==> src/rtl/alu_pkg.sv <==
`default_nettype none
//==========================================================================
// alu_pkg : opcodes, FSM states, op classes and flag bundle for alu_seq_ctrl
// Rev 1.0
//==========================================================================
package alu_pkg;

    localparam logic [3:0] OP_ADD = 4'b0000;
    localparam logic [3:0] OP_SUB = 4'b0001;
    localparam logic [3:0] OP_AND = 4'b0010;
    localparam logic [3:0] OP_OR  = 4'b0011;
    localparam logic [3:0] OP_XOR = 4'b0100;
    localparam logic [3:0] OP_NOT = 4'b0101;
    localparam logic [3:0] OP_NEG = 4'b0110;
    localparam logic [3:0] OP_SHL = 4'b0111;
    localparam logic [3:0] OP_SHR = 4'b1000;
    localparam logic [3:0] OP_SAR = 4'b1001;
    localparam logic [3:0] OP_INC = 4'b1010;
    localparam logic [3:0] OP_DEC = 4'b1011;
    localparam logic [3:0] OP_MUL = 4'b1100;
    localparam logic [3:0] OP_CMP = 4'b1101;
    localparam logic [3:0] OP_LDI = 4'b1110;
    localparam logic [3:0] OP_ILL = 4'b1111;

    typedef enum logic [1:0] {
        ST_IDLE = 2'd0,
        ST_EXEC = 2'd1,
        ST_RESP = 2'd2
    } state_t;

    typedef enum logic [1:0] {
        CLS_ALU = 2'd0,
        CLS_CMP = 2'd1,
        CLS_LDI = 2'd2,
        CLS_ILL = 2'd3
    } op_class_t;

    typedef struct packed {
        logic z;
        logic c;
        logic v;
    } flags_t;

    function automatic op_class_t op_class(input logic [3:0] op);
        op_class_t cls;
        case (op)
            OP_CMP:  cls = CLS_CMP;
            OP_LDI:  cls = CLS_LDI;
            OP_ILL:  cls = CLS_ILL;
            default: cls = CLS_ALU;
        endcase
        return cls;
    endfunction

endpackage
`default_nettype wire

==> src/rtl/alu_seq_ctrl_if.sv <==
`default_nettype none
//==========================================================================
// alu_seq_ctrl_if : command and response handshakes of alu_seq_ctrl
// Rev 1.0
//==========================================================================
interface alu_seq_ctrl_if #(
    parameter int REG_AW = 2
);
    logic              cmd_valid;
    logic              cmd_ready;
    logic [3:0]        cmd_op;
    logic [REG_AW-1:0] cmd_rd;
    logic [REG_AW-1:0] cmd_rs1;
    logic [REG_AW-1:0] cmd_rs2;
    logic              cmd_use_imm;
    logic [7:0]        cmd_imm;
    logic              rsp_valid;
    logic              rsp_ready;
    logic [7:0]        rsp_result;
    logic              rsp_err;

    modport master (
        output cmd_valid, cmd_op, cmd_rd, cmd_rs1, cmd_rs2, cmd_use_imm, cmd_imm, rsp_ready,
        input  cmd_ready, rsp_valid, rsp_result, rsp_err
    );

    modport slave (
        input  cmd_valid, cmd_op, cmd_rd, cmd_rs1, cmd_rs2, cmd_use_imm, cmd_imm, rsp_ready,
        output cmd_ready, rsp_valid, rsp_result, rsp_err
    );
endinterface
`default_nettype wire

==> src/rtl/alu_regfile.sv <==
`default_nettype none
//==========================================================================
// alu_regfile : REG_COUNT x 8 registers, one write port, three async reads
// Rev 1.0
//==========================================================================
module alu_regfile #(
    parameter int REG_COUNT = 4,
    parameter int REG_AW    = 2
) (
    input  wire              clk,
    input  wire              rst_n,
    input  wire              we,
    input  wire [REG_AW-1:0] waddr,
    input  wire [7:0]        wdata,
    input  wire [REG_AW-1:0] raddr_a,
    output logic [7:0]       rdata_a,
    input  wire [REG_AW-1:0] raddr_b,
    output logic [7:0]       rdata_b,
    input  wire [REG_AW-1:0] raddr_dbg,
    output logic [7:0]       rdata_dbg
);

    logic [7:0] r_regs [REG_COUNT];

    always_ff @(posedge clk or negedge rst_n) begin
        if (!rst_n) begin
            for (int i = 0; i < REG_COUNT; i++) begin
                r_regs[i] <= 8'h00;
            end
        end else if (we) begin
            r_regs[waddr] <= wdata;
        end
    end

    assign rdata_a   = r_regs[raddr_a];
    assign rdata_b   = r_regs[raddr_b];
    assign rdata_dbg = r_regs[raddr_dbg];

endmodule
`default_nettype wire

==> src/rtl/alu_seq_ctrl.sv <==
`default_nettype none
//==========================================================================
// alu_seq_ctrl : sequences commands through the external 8-bit alu
// Rev 1.0
//==========================================================================
module alu_seq_ctrl
    import alu_pkg::*;
#(
    parameter int REG_COUNT = 4,
    parameter int REG_AW    = 2
) (
    input  wire               clk,
    input  wire               rst_n,
    alu_seq_ctrl_if.slave     bus,
    output logic [7:0]        alu_a,
    output logic [7:0]        alu_b,
    output logic [3:0]        alu_op,
    input  wire  [7:0]        alu_result,
    input  wire               alu_zero,
    input  wire               alu_carry,
    input  wire               alu_overflow,
    output logic              flag_z,
    output logic              flag_c,
    output logic              flag_v,
    input  wire  [REG_AW-1:0] dbg_addr,
    output logic [7:0]        dbg_data
);

    state_t            r_state;
    state_t            w_state_nxt;
    logic              w_accept;
    logic              w_we;
    logic [7:0]        w_wdata;
    logic [7:0]        w_rs1_data;
    logic [7:0]        w_rs2_data;

    logic [REG_AW-1:0] r_rd;
    op_class_t         r_cls;
    logic [7:0]        r_imm;
    flags_t            r_flags;
    logic              r_rsp_valid;
    logic [7:0]        r_rsp_result;
    logic              r_rsp_err;

    alu_regfile #(
        .REG_COUNT (REG_COUNT),
        .REG_AW    (REG_AW)
    ) u_regfile (
        .clk       (clk),
        .rst_n     (rst_n),
        .we        (w_we),
        .waddr     (r_rd),
        .wdata     (w_wdata),
        .raddr_a   (bus.cmd_rs1),
        .rdata_a   (w_rs1_data),
        .raddr_b   (bus.cmd_rs2),
        .rdata_b   (w_rs2_data),
        .raddr_dbg (dbg_addr),
        .rdata_dbg (dbg_data)
    );

    always_ff @(posedge clk or negedge rst_n) begin
        if (!rst_n) begin
            r_state <= ST_IDLE;
        end else begin
            r_state <= w_state_nxt;
        end
    end

    // The register write happens on the edge that leaves EXEC, so the
    // result is visible one cycle before the response can be consumed.
    always_comb begin
        w_state_nxt = r_state;
        w_accept    = 1'b0;
        w_we        = 1'b0;
        w_wdata     = alu_result;
        case (r_state)
            ST_IDLE: begin
                if (bus.cmd_valid) begin
                    w_accept    = 1'b1;
                    w_state_nxt = ST_EXEC;
                end
            end
            ST_EXEC: begin
                w_state_nxt = ST_RESP;
                w_we        = (r_cls == CLS_ALU) || (r_cls == CLS_LDI);
                w_wdata     = (r_cls == CLS_LDI) ? r_imm : alu_result;
            end
            ST_RESP: begin
                if (bus.rsp_ready) begin
                    w_state_nxt = ST_IDLE;
                end
            end
            default: w_state_nxt = ST_IDLE;
        endcase
    end

    always_ff @(posedge clk or negedge rst_n) begin
        if (!rst_n) begin
            alu_a        <= 8'h00;
            alu_b        <= 8'h00;
            alu_op       <= 4'h0;
            r_rd         <= '0;
            r_cls        <= CLS_ALU;
            r_imm        <= 8'h00;
            r_flags      <= '0;
            r_rsp_valid  <= 1'b0;
            r_rsp_result <= 8'h00;
            r_rsp_err    <= 1'b0;
        end else begin
            if (w_accept) begin
                alu_a  <= w_rs1_data;
                alu_b  <= bus.cmd_use_imm ? bus.cmd_imm : w_rs2_data;
                alu_op <= bus.cmd_op;
                r_rd   <= bus.cmd_rd;
                r_cls  <= op_class(bus.cmd_op);
                r_imm  <= bus.cmd_imm;
            end
            if (r_state == ST_EXEC) begin
                r_rsp_valid <= 1'b1;
                case (r_cls)
                    CLS_ALU, CLS_CMP: begin
                        r_flags      <= '{z: alu_zero, c: alu_carry, v: alu_overflow};
                        r_rsp_result <= alu_result;
                        r_rsp_err    <= 1'b0;
                    end
                    CLS_LDI: begin
                        r_rsp_result <= r_imm;
                        r_rsp_err    <= 1'b0;
                    end
                    default: begin
                        r_rsp_result <= 8'h00;
                        r_rsp_err    <= 1'b1;
                    end
                endcase
            end
            if ((r_state == ST_RESP) && bus.rsp_ready) begin
                r_rsp_valid <= 1'b0;
            end
        end
    end

    assign bus.cmd_ready  = (r_state == ST_IDLE);
    assign bus.rsp_valid  = r_rsp_valid;
    assign bus.rsp_result = r_rsp_result;
    assign bus.rsp_err    = r_rsp_err;
    assign flag_z         = r_flags.z;
    assign flag_c         = r_flags.c;
    assign flag_v         = r_flags.v;

endmodule
`default_nettype wire

==> src/flat_wrapper.sv <==
// flat-port wrapper written by rule: the top's interface ports become plain ports
module alu_seq_ctrl_flat import alu_pkg::*;
#(
    parameter int REG_COUNT = 4,
    parameter int REG_AW    = 2
)
  (clk, rst_n, alu_a, alu_b, alu_op, alu_result, alu_zero, alu_carry, alu_overflow, flag_z, flag_c, flag_v, dbg_addr, dbg_data, bus_cmd_valid, bus_cmd_op, bus_cmd_rd, bus_cmd_rs1, bus_cmd_rs2, bus_cmd_use_imm, bus_cmd_imm, bus_rsp_ready, bus_cmd_ready, bus_rsp_valid, bus_rsp_result, bus_rsp_err);
  alu_seq_ctrl_if #(.REG_AW(REG_AW)) bus_i ();
  input  wire clk;
  input  wire rst_n;
  output logic [7:0] alu_a;
  output logic [7:0] alu_b;
  output logic [3:0] alu_op;
  input  wire  [7:0] alu_result;
  input  wire alu_zero;
  input  wire alu_carry;
  input  wire alu_overflow;
  output logic flag_z;
  output logic flag_c;
  output logic flag_v;
  input  wire  [REG_AW-1:0] dbg_addr;
  output logic [7:0] dbg_data;
  input wire logic [$bits(bus_i.cmd_valid)-1:0] bus_cmd_valid;
  input wire logic [$bits(bus_i.cmd_op)-1:0] bus_cmd_op;
  input wire logic [$bits(bus_i.cmd_rd)-1:0] bus_cmd_rd;
  input wire logic [$bits(bus_i.cmd_rs1)-1:0] bus_cmd_rs1;
  input wire logic [$bits(bus_i.cmd_rs2)-1:0] bus_cmd_rs2;
  input wire logic [$bits(bus_i.cmd_use_imm)-1:0] bus_cmd_use_imm;
  input wire logic [$bits(bus_i.cmd_imm)-1:0] bus_cmd_imm;
  input wire logic [$bits(bus_i.rsp_ready)-1:0] bus_rsp_ready;
  output wire logic [$bits(bus_i.cmd_ready)-1:0] bus_cmd_ready;
  output wire logic [$bits(bus_i.rsp_valid)-1:0] bus_rsp_valid;
  output wire logic [$bits(bus_i.rsp_result)-1:0] bus_rsp_result;
  output wire logic [$bits(bus_i.rsp_err)-1:0] bus_rsp_err;
  assign bus_i.cmd_valid = bus_cmd_valid;
  assign bus_i.cmd_op = bus_cmd_op;
  assign bus_i.cmd_rd = bus_cmd_rd;
  assign bus_i.cmd_rs1 = bus_cmd_rs1;
  assign bus_i.cmd_rs2 = bus_cmd_rs2;
  assign bus_i.cmd_use_imm = bus_cmd_use_imm;
  assign bus_i.cmd_imm = bus_cmd_imm;
  assign bus_i.rsp_ready = bus_rsp_ready;
  assign bus_cmd_ready = bus_i.cmd_ready;
  assign bus_rsp_valid = bus_i.rsp_valid;
  assign bus_rsp_result = bus_i.rsp_result;
  assign bus_rsp_err = bus_i.rsp_err;
  alu_seq_ctrl #(.REG_COUNT(REG_COUNT), .REG_AW(REG_AW)) u_core (.clk(clk), .rst_n(rst_n), .bus(bus_i), .alu_a(alu_a), .alu_b(alu_b), .alu_op(alu_op), .alu_result(alu_result), .alu_zero(alu_zero), .alu_carry(alu_carry), .alu_overflow(alu_overflow), .flag_z(flag_z), .flag_c(flag_c), .flag_v(flag_v), .dbg_addr(dbg_addr), .dbg_data(dbg_data));
endmodule
==> config.mk <==
export PLATFORM = asap7
export DESIGN_NAME = alu_seq_ctrl_flat
export DESIGN_NICKNAME = d
export VERILOG_FILES = /design/src/rtl/alu_pkg.sv /design/src/rtl/alu_seq_ctrl_if.sv /design/src/rtl/alu_regfile.sv /design/src/rtl/alu_seq_ctrl.sv /design/src/flat_wrapper.sv
export SDC_FILE = /design/constraint.sdc
export NUM_CORES = 1
export LEC_CHECK = 0
export BUFFER_PORTS_ARGS = -buffer_cell BUFx2_ASAP7_75t_R
export CAP_MARGIN = 20
export CORE_MARGIN = 1
export CORE_UTILIZATION = 45
export CORNER = BC
export DETAILED_ROUTE_END_ITERATION = 8
export PLACE_DENSITY = 0.67
export SKIP_LAST_GASP = 1
export SYNTH_ARGS = -nofsm -noshare
export SYNTH_HDL_FRONTEND = slang
export SYNTH_SLANG_ARGS = --single-unit
==> constraint.sdc <==
# times in ps, capacitances in fF
create_clock -name clk -period 260 [get_ports clk]
set_input_delay 39 -clock clk [delete_from_list [all_inputs] [get_ports clk]]
set_output_delay 39 -clock clk [all_outputs]
set_load 1 [all_outputs]
* Word-level counts from Yosys, hierarchy flattened
Index checks and enable logic that the tools add are counted.
** Storage, ports and cells
- Logic and storage cells :: 71
- Input port bits :: 36
- Bits in registers :: 79
- Output and inout port bits :: 42
** Operators by class
- Muxes and demuxes :: 26
- Order comparisons :: 5
- Bitwise logic cells :: 4
- Reduce and logical (&&, ||, !) cells :: 10
- Equal/unequal tests :: 9
** Operators with widths (number)
- 8-bit two-way mux :: 10
- 8-bit binary-select mux with 2-bit select :: 3
- 32-bit bitwise mux :: 1
- 8-bit demux with 2-bit select :: 1
- 8-bit one-hot mux with 2 select lines :: 1
- 4-bit == test, second input constant :: 3
- 3-bit greater-or-equal comparator, second input constant :: 4
- 2-bit NOT with 3-bit output :: 4
- 2-bit one-hot mux with 3 select lines :: 2
- 1-bit two-way mux :: 6
- 2-bit by 1-bit == test with 1-bit output, second input constant :: 2
- 2-bit == test, second input constant :: 2
- 2-bit zero test :: 2
- 2-bit two-way mux :: 2
- 2-bit != test, second input constant :: 2
- 2-bit AND reduction :: 2
- 3-bit by 1-bit less-than comparator with 1-bit output, second input constant :: 1
- 3-bit OR reduction :: 1
- 1-bit logical AND :: 2
- 2-bit nonzero test :: 1
- 2-bit OR reduction :: 1
- 1-bit logical OR :: 1

* Depth between registers and ports, before layout
- Depth in word-level cells :: 6
- Gate-level depth with buffers :: 7

* By module
From an unflattened synthesis, not the netlist that was laid out.
** Second synthesis, totals
- Cells, all modules :: 538
- Area, all modules :: 68.541 sq um
** By module, submodules not included
- alu_seq_ctrl :: area an instance 35.167 sq um, cells each 259, instances 1
- alu_regfile :: area an instance 33.374 sq um, cells each 279, instances 1

* Worst setup path after synthesis
No wires, ideal clock.
- Path type :: register to register
- Start point :: register u_core.r_state[1]
- End point :: register u_core.u_regfile.r_regs[5] (netlist name)
- Clock period less this slack :: 173.7 ps
- Path slack :: 86.3 ps
- Setup time :: 14.7 ps
- Cell stages (with the launch flop) :: 7
- Required time :: 245.3 ps
- Data arrival time :: 159.0 ps
- Buffers on the path :: 2
- Cell sequence :: DFFASRHQNx1 INVx1 OR5x1 BUFx3 BUFx6f NAND2x1 OA21x2
** On the way
- Longest elaborated chain between the ends :: 3
- Elaborated cells between the ends (all ways) :: 4
- Classes of those cells :: eq/ne: 1; mux: 3
** Ends and longest elaborated chain
- start, declared :: line alu_seq_ctrl.sv:29 : state_t r_state;
- start signal, assigned :: line alu_seq_ctrl.sv:66 : r_state <= w_state_nxt;
- 2-bit by 1-bit == test with 1-bit output (*) :: line alu_seq_ctrl.sv:77 : case (r_state)
- 8-bit two-way mux :: line alu_seq_ctrl.sv:77
- 32-bit bitwise mux :: line alu_regfile.sv:31 : r_regs[waddr] <= wdata;
- end signal, assigned by index :: line alu_regfile.sv:31
- end, declared :: line alu_regfile.sv:23 : logic [7:0] r_regs [REG_COUNT];
Every way passes the cells marked *; elsewhere a longest branch is shown, timed or not.
A chain may end at the register's enable or synchronous reset.

* Worst setup path after layout
- Start point :: register u_core.r_state[1]
- End point :: register u_core.r_imm[6]
** On the way
- Longest elaborated chain between the ends :: 2
** Ends and longest elaborated chain
- 2-bit zero test :: line alu_seq_ctrl.sv:77
- 1-bit two-way mux :: line alu_seq_ctrl.sv:77
- end signal, assigned :: line alu_seq_ctrl.sv:117 : r_imm <= bus.cmd_imm;
- end, declared :: line alu_seq_ctrl.sv:39 : logic [7:0] r_imm;
No other way between the ends.

==> flow_summary.json <==
{
  "status": "completed",
  "worst_path_largest_cell_delay_ps": 45,
  "post-synth-top-area-cell": "DFFASRHQNx1",
  "p_int_mw": 1.50,
  "cts_resized": 0,
  "cp_top_family": "simple AND/OR/NAND/NOR gates",
  "area_growth_pct": 16.1,
  "hp-class": "in2reg",
  "initial_core_util_pct": 46.2,
  "worstMarginPinSlew_ps": 111,
  "tns_ps": 0,
  "clockBufferDepth": 2,
  "cts-root-buf": "BUFx4",
  "clock_latency_ps": 48,
  "r2r-end": "u_core.r_imm[6]",
  "fp-row-count": 44,
  "overflow": 0,
  "r2r.worst_path.cells": 6,
  "rsz0062_at_grt": "false",
  "switching_share_pct": 37.4,
  "p_switching_mw": 0.897,
  "drc_errors": 0,
  "cp-start-kind": "register",
  "final_area_sq_um": 77.0,
  "maxCapViolCount": 0,
  "setup_ws_ps": 44.4,
  "layout_worst_path_cycle_share_pct": 82.9,
  "port_buffers": 77,
  "dieHeight_um": 14.1,
  "grt_pass1_vias": 4467,
  "pwr-share-comb_pct": 46.5,
  "layout.nets": 670,
  "worst_ir_drop_vdd_mv": 5.31,
  "grt_max_degree": 35,
  "ys_ff_latch": 79,
  "cts.clk_slew.worst_paths_ps": 19,
  "fin_crit_ps": 216,
  "p_seq_share_pct": 42.2,
  "avgSynthCellArea_sq_um": 0.134,
  "dp_hpwl_um": 1120,
  "critPathMaxFanout": 34,
  "drt_iter0_drc": 135,
  "synth_comb_area_leader": "compound AO/OA/AOI/OAI gates",
  "r2r_slack_ps": 44,
  "fin_hold_ws_ps": 6.36,
  "drive_gt1_share_pct": 34.9,
  "r2r_start": "u_core.r_state[1]",
  "fmax_mhz": 4640,
  "crit_required_ps": 304,
  "antenna_cells": 0,
  "clock_power_share_pct": 11.3,
  "crit_type": "reg2reg",
  "fin_skew_ps": 2.88,
  "ys_seq_area_share_pct": 45.1,
  "tritoncts": "built",
  "yosys.area_share.adder_pct": 0,
  "numCtsBuffers": 9,
  "critPathBufInv": 2,
  "ys_types": 24,
  "core_region_area_sq_um": 144,
  "die_x_um": 14.1,
  "cp_num_cells": 6,
  "cts.sinks": 79,
  "ctsHoldBuffers": 1,
  "ys_top_cells_by_area": "DFFASRHQNx1 (45%), NAND2x1 (12%), OA211x2 (9.5%)",
  "track_usage_pct": 9.35,
  "gp_congestion": 0.544,
  "place_area_sq_um": 75.4,
  "crit_path_end": "u_core.r_imm[6]",
  "htree_levels": 3,
  "final_antenna_net_count": 0,
  "hold_start": "bus_rsp_ready",
  "io_pins": 78,
  "die_area_sq_um": 200,
  "final_common_cell": "NAND2x1",
  "first_pass_iters": 4,
  "synth_top_area_share_pct": 45.1,
  "power_density_nw_per_um2": 31100,
  "mostFrequentLayoutCells": "NAND2x1 (90), BUFx2 (81), DFFASRHQNx1 (79), TIEHIx1 (79), INVx1 (74)",
  "viasPerCell": 6.96,
  "cts_setup_buffers": 0,
  "wl_per_cell_um": 2.06,
  "wl_um": 1500,
  "critPathLaunch": "u_core.r_state[1]",
  "syn_inst": 494,
  "end_kind": "register",
  "hold_viol_final": 0,
  "yosys.area_share.simple_pct": 21.3,
  "worstPathCellList": "BUFx3, AND2x4, NAND2x2, INVx2, AND2x2, AO21x1",
  "synth_compound_area_share_pct": 23.6,
  "dpl_worst_slack_ps": 54.8,
  "slew_headroom_pct": 65.2,
  "power.leakage_nw": 36.5,
  "grt_pass1_wl_um": 2310,
  "yosys_warnings": 1,
  "final_max_slew_viol_count": 0,
  "setup_viol": 0,
  "synth_xor_xnor_area_share_pct": 0,
  "syn_area_sq_um": 66.4,
  "vias": 5057,
  "arrival_ps": 259,
  "slowest_stage": "DFFASRHQNx1"
}
## per-layer routing
layer | global-route usage, % | up-vias | wire length, um
M1 | - | 1861 | -
M2 | 22.9 | 2758 | 575
M3 | 17.1 | 376 | 704
M4 | 2.62 | 62 | 160
M5 | 3.66 | 0 | 61
M6 | 0 | 0 | 0
M7 | 0 | - | 0
## tightest hold or removal path, delay by kind of cell
| family | cells | cell delay, ps |
|---|---|---|
| AND/OR/NAND/NOR | 2 | 17 |
| buffers and inverters | 1 | 11 |
## stage by stage
stage | cells | utilization (%) | power (mW)
after CTS | 726 | 53.5 | 2.40
after global routing | 727 | 53.6 | 2.48
after floorplan | 572 | - | 1.91
final | 727 | 53.6 | 2.40
after detailed placement | 709 | 52.5 | 2.13
after global placement | 709 | 52.5 | 2.12
## cell type report
cell class	count	area [sq um]
Clock buffer	11	1.06
Clock inverter	5	0.408
Fill cell	807	66.7
Inverter	75	3.30
Multi-Input combinational cell	304	29.8
Sequential cell	79	29.9
Tap cell	88	2.57
Tie cell	79	3.46
Timing Repair Buffer	86	6.43
## power by group through the flow
stage	clock network (mW)	registers (mW)	logic, mW
floorplan	0	0.990	0.922
global placement	0	1.02	1.10
detailed placement	0	1.02	1.11
CTS	0.275	1.01	1.12
global route	0.291	1.02	1.17
finish	0.271	1.01	1.12
## flip-flops by register name, indices dropped and copies added, names as in the netlist
name / cells
u_core.alu_a: 8
u_core.alu_b: 8
u_core.alu_op: 4
u_core.bus.rsp_err: 1
u_core.bus.rsp_result: 8
u_core.bus.rsp_valid: 1
u_core.flag_c: 1
u_core.flag_v: 1
u_core.flag_z: 1
u_core.r_cls: 2
u_core.r_imm: 8
u_core.r_rd: 2
u_core.r_state: 2
u_core.u_regfile.r_regs: 32
## Yosys cell counts, drive strengths merged
cell type,count
AO21,35
OAI21,1
AND2,15
NOR2,3
INV,75
OR4,11
AND5,8
DFFASRHQN,79
AND4,2
AOI21,7
AND3,4
BUF,35
TIEHI,1
NAND2,91
OA211,54
OR3,19
OR5,2
AO221,2
OA21,50
## how the worst min path moves through the flow
stage,to,depth (start not counted),slack [ps]
detailed placement,u_core.bus.rsp_err,1,38
CTS,u_core.r_rd[1],2,1
global placement,u_core.bus.rsp_err,1,38
finish,u_core.r_state[1],3,6
global route,u_core.r_state[1],3,3
floorplan,u_core.alu_a[0],0,22
## logic make-up after synthesis
kind of cell,count (synthesis)
other,1
and+or+nand+nor,155
buffers and inverters,110
AOI/OAI and AO/OA,149
DFF,79
Note: power is estimated with default switching activity, not from simulation.
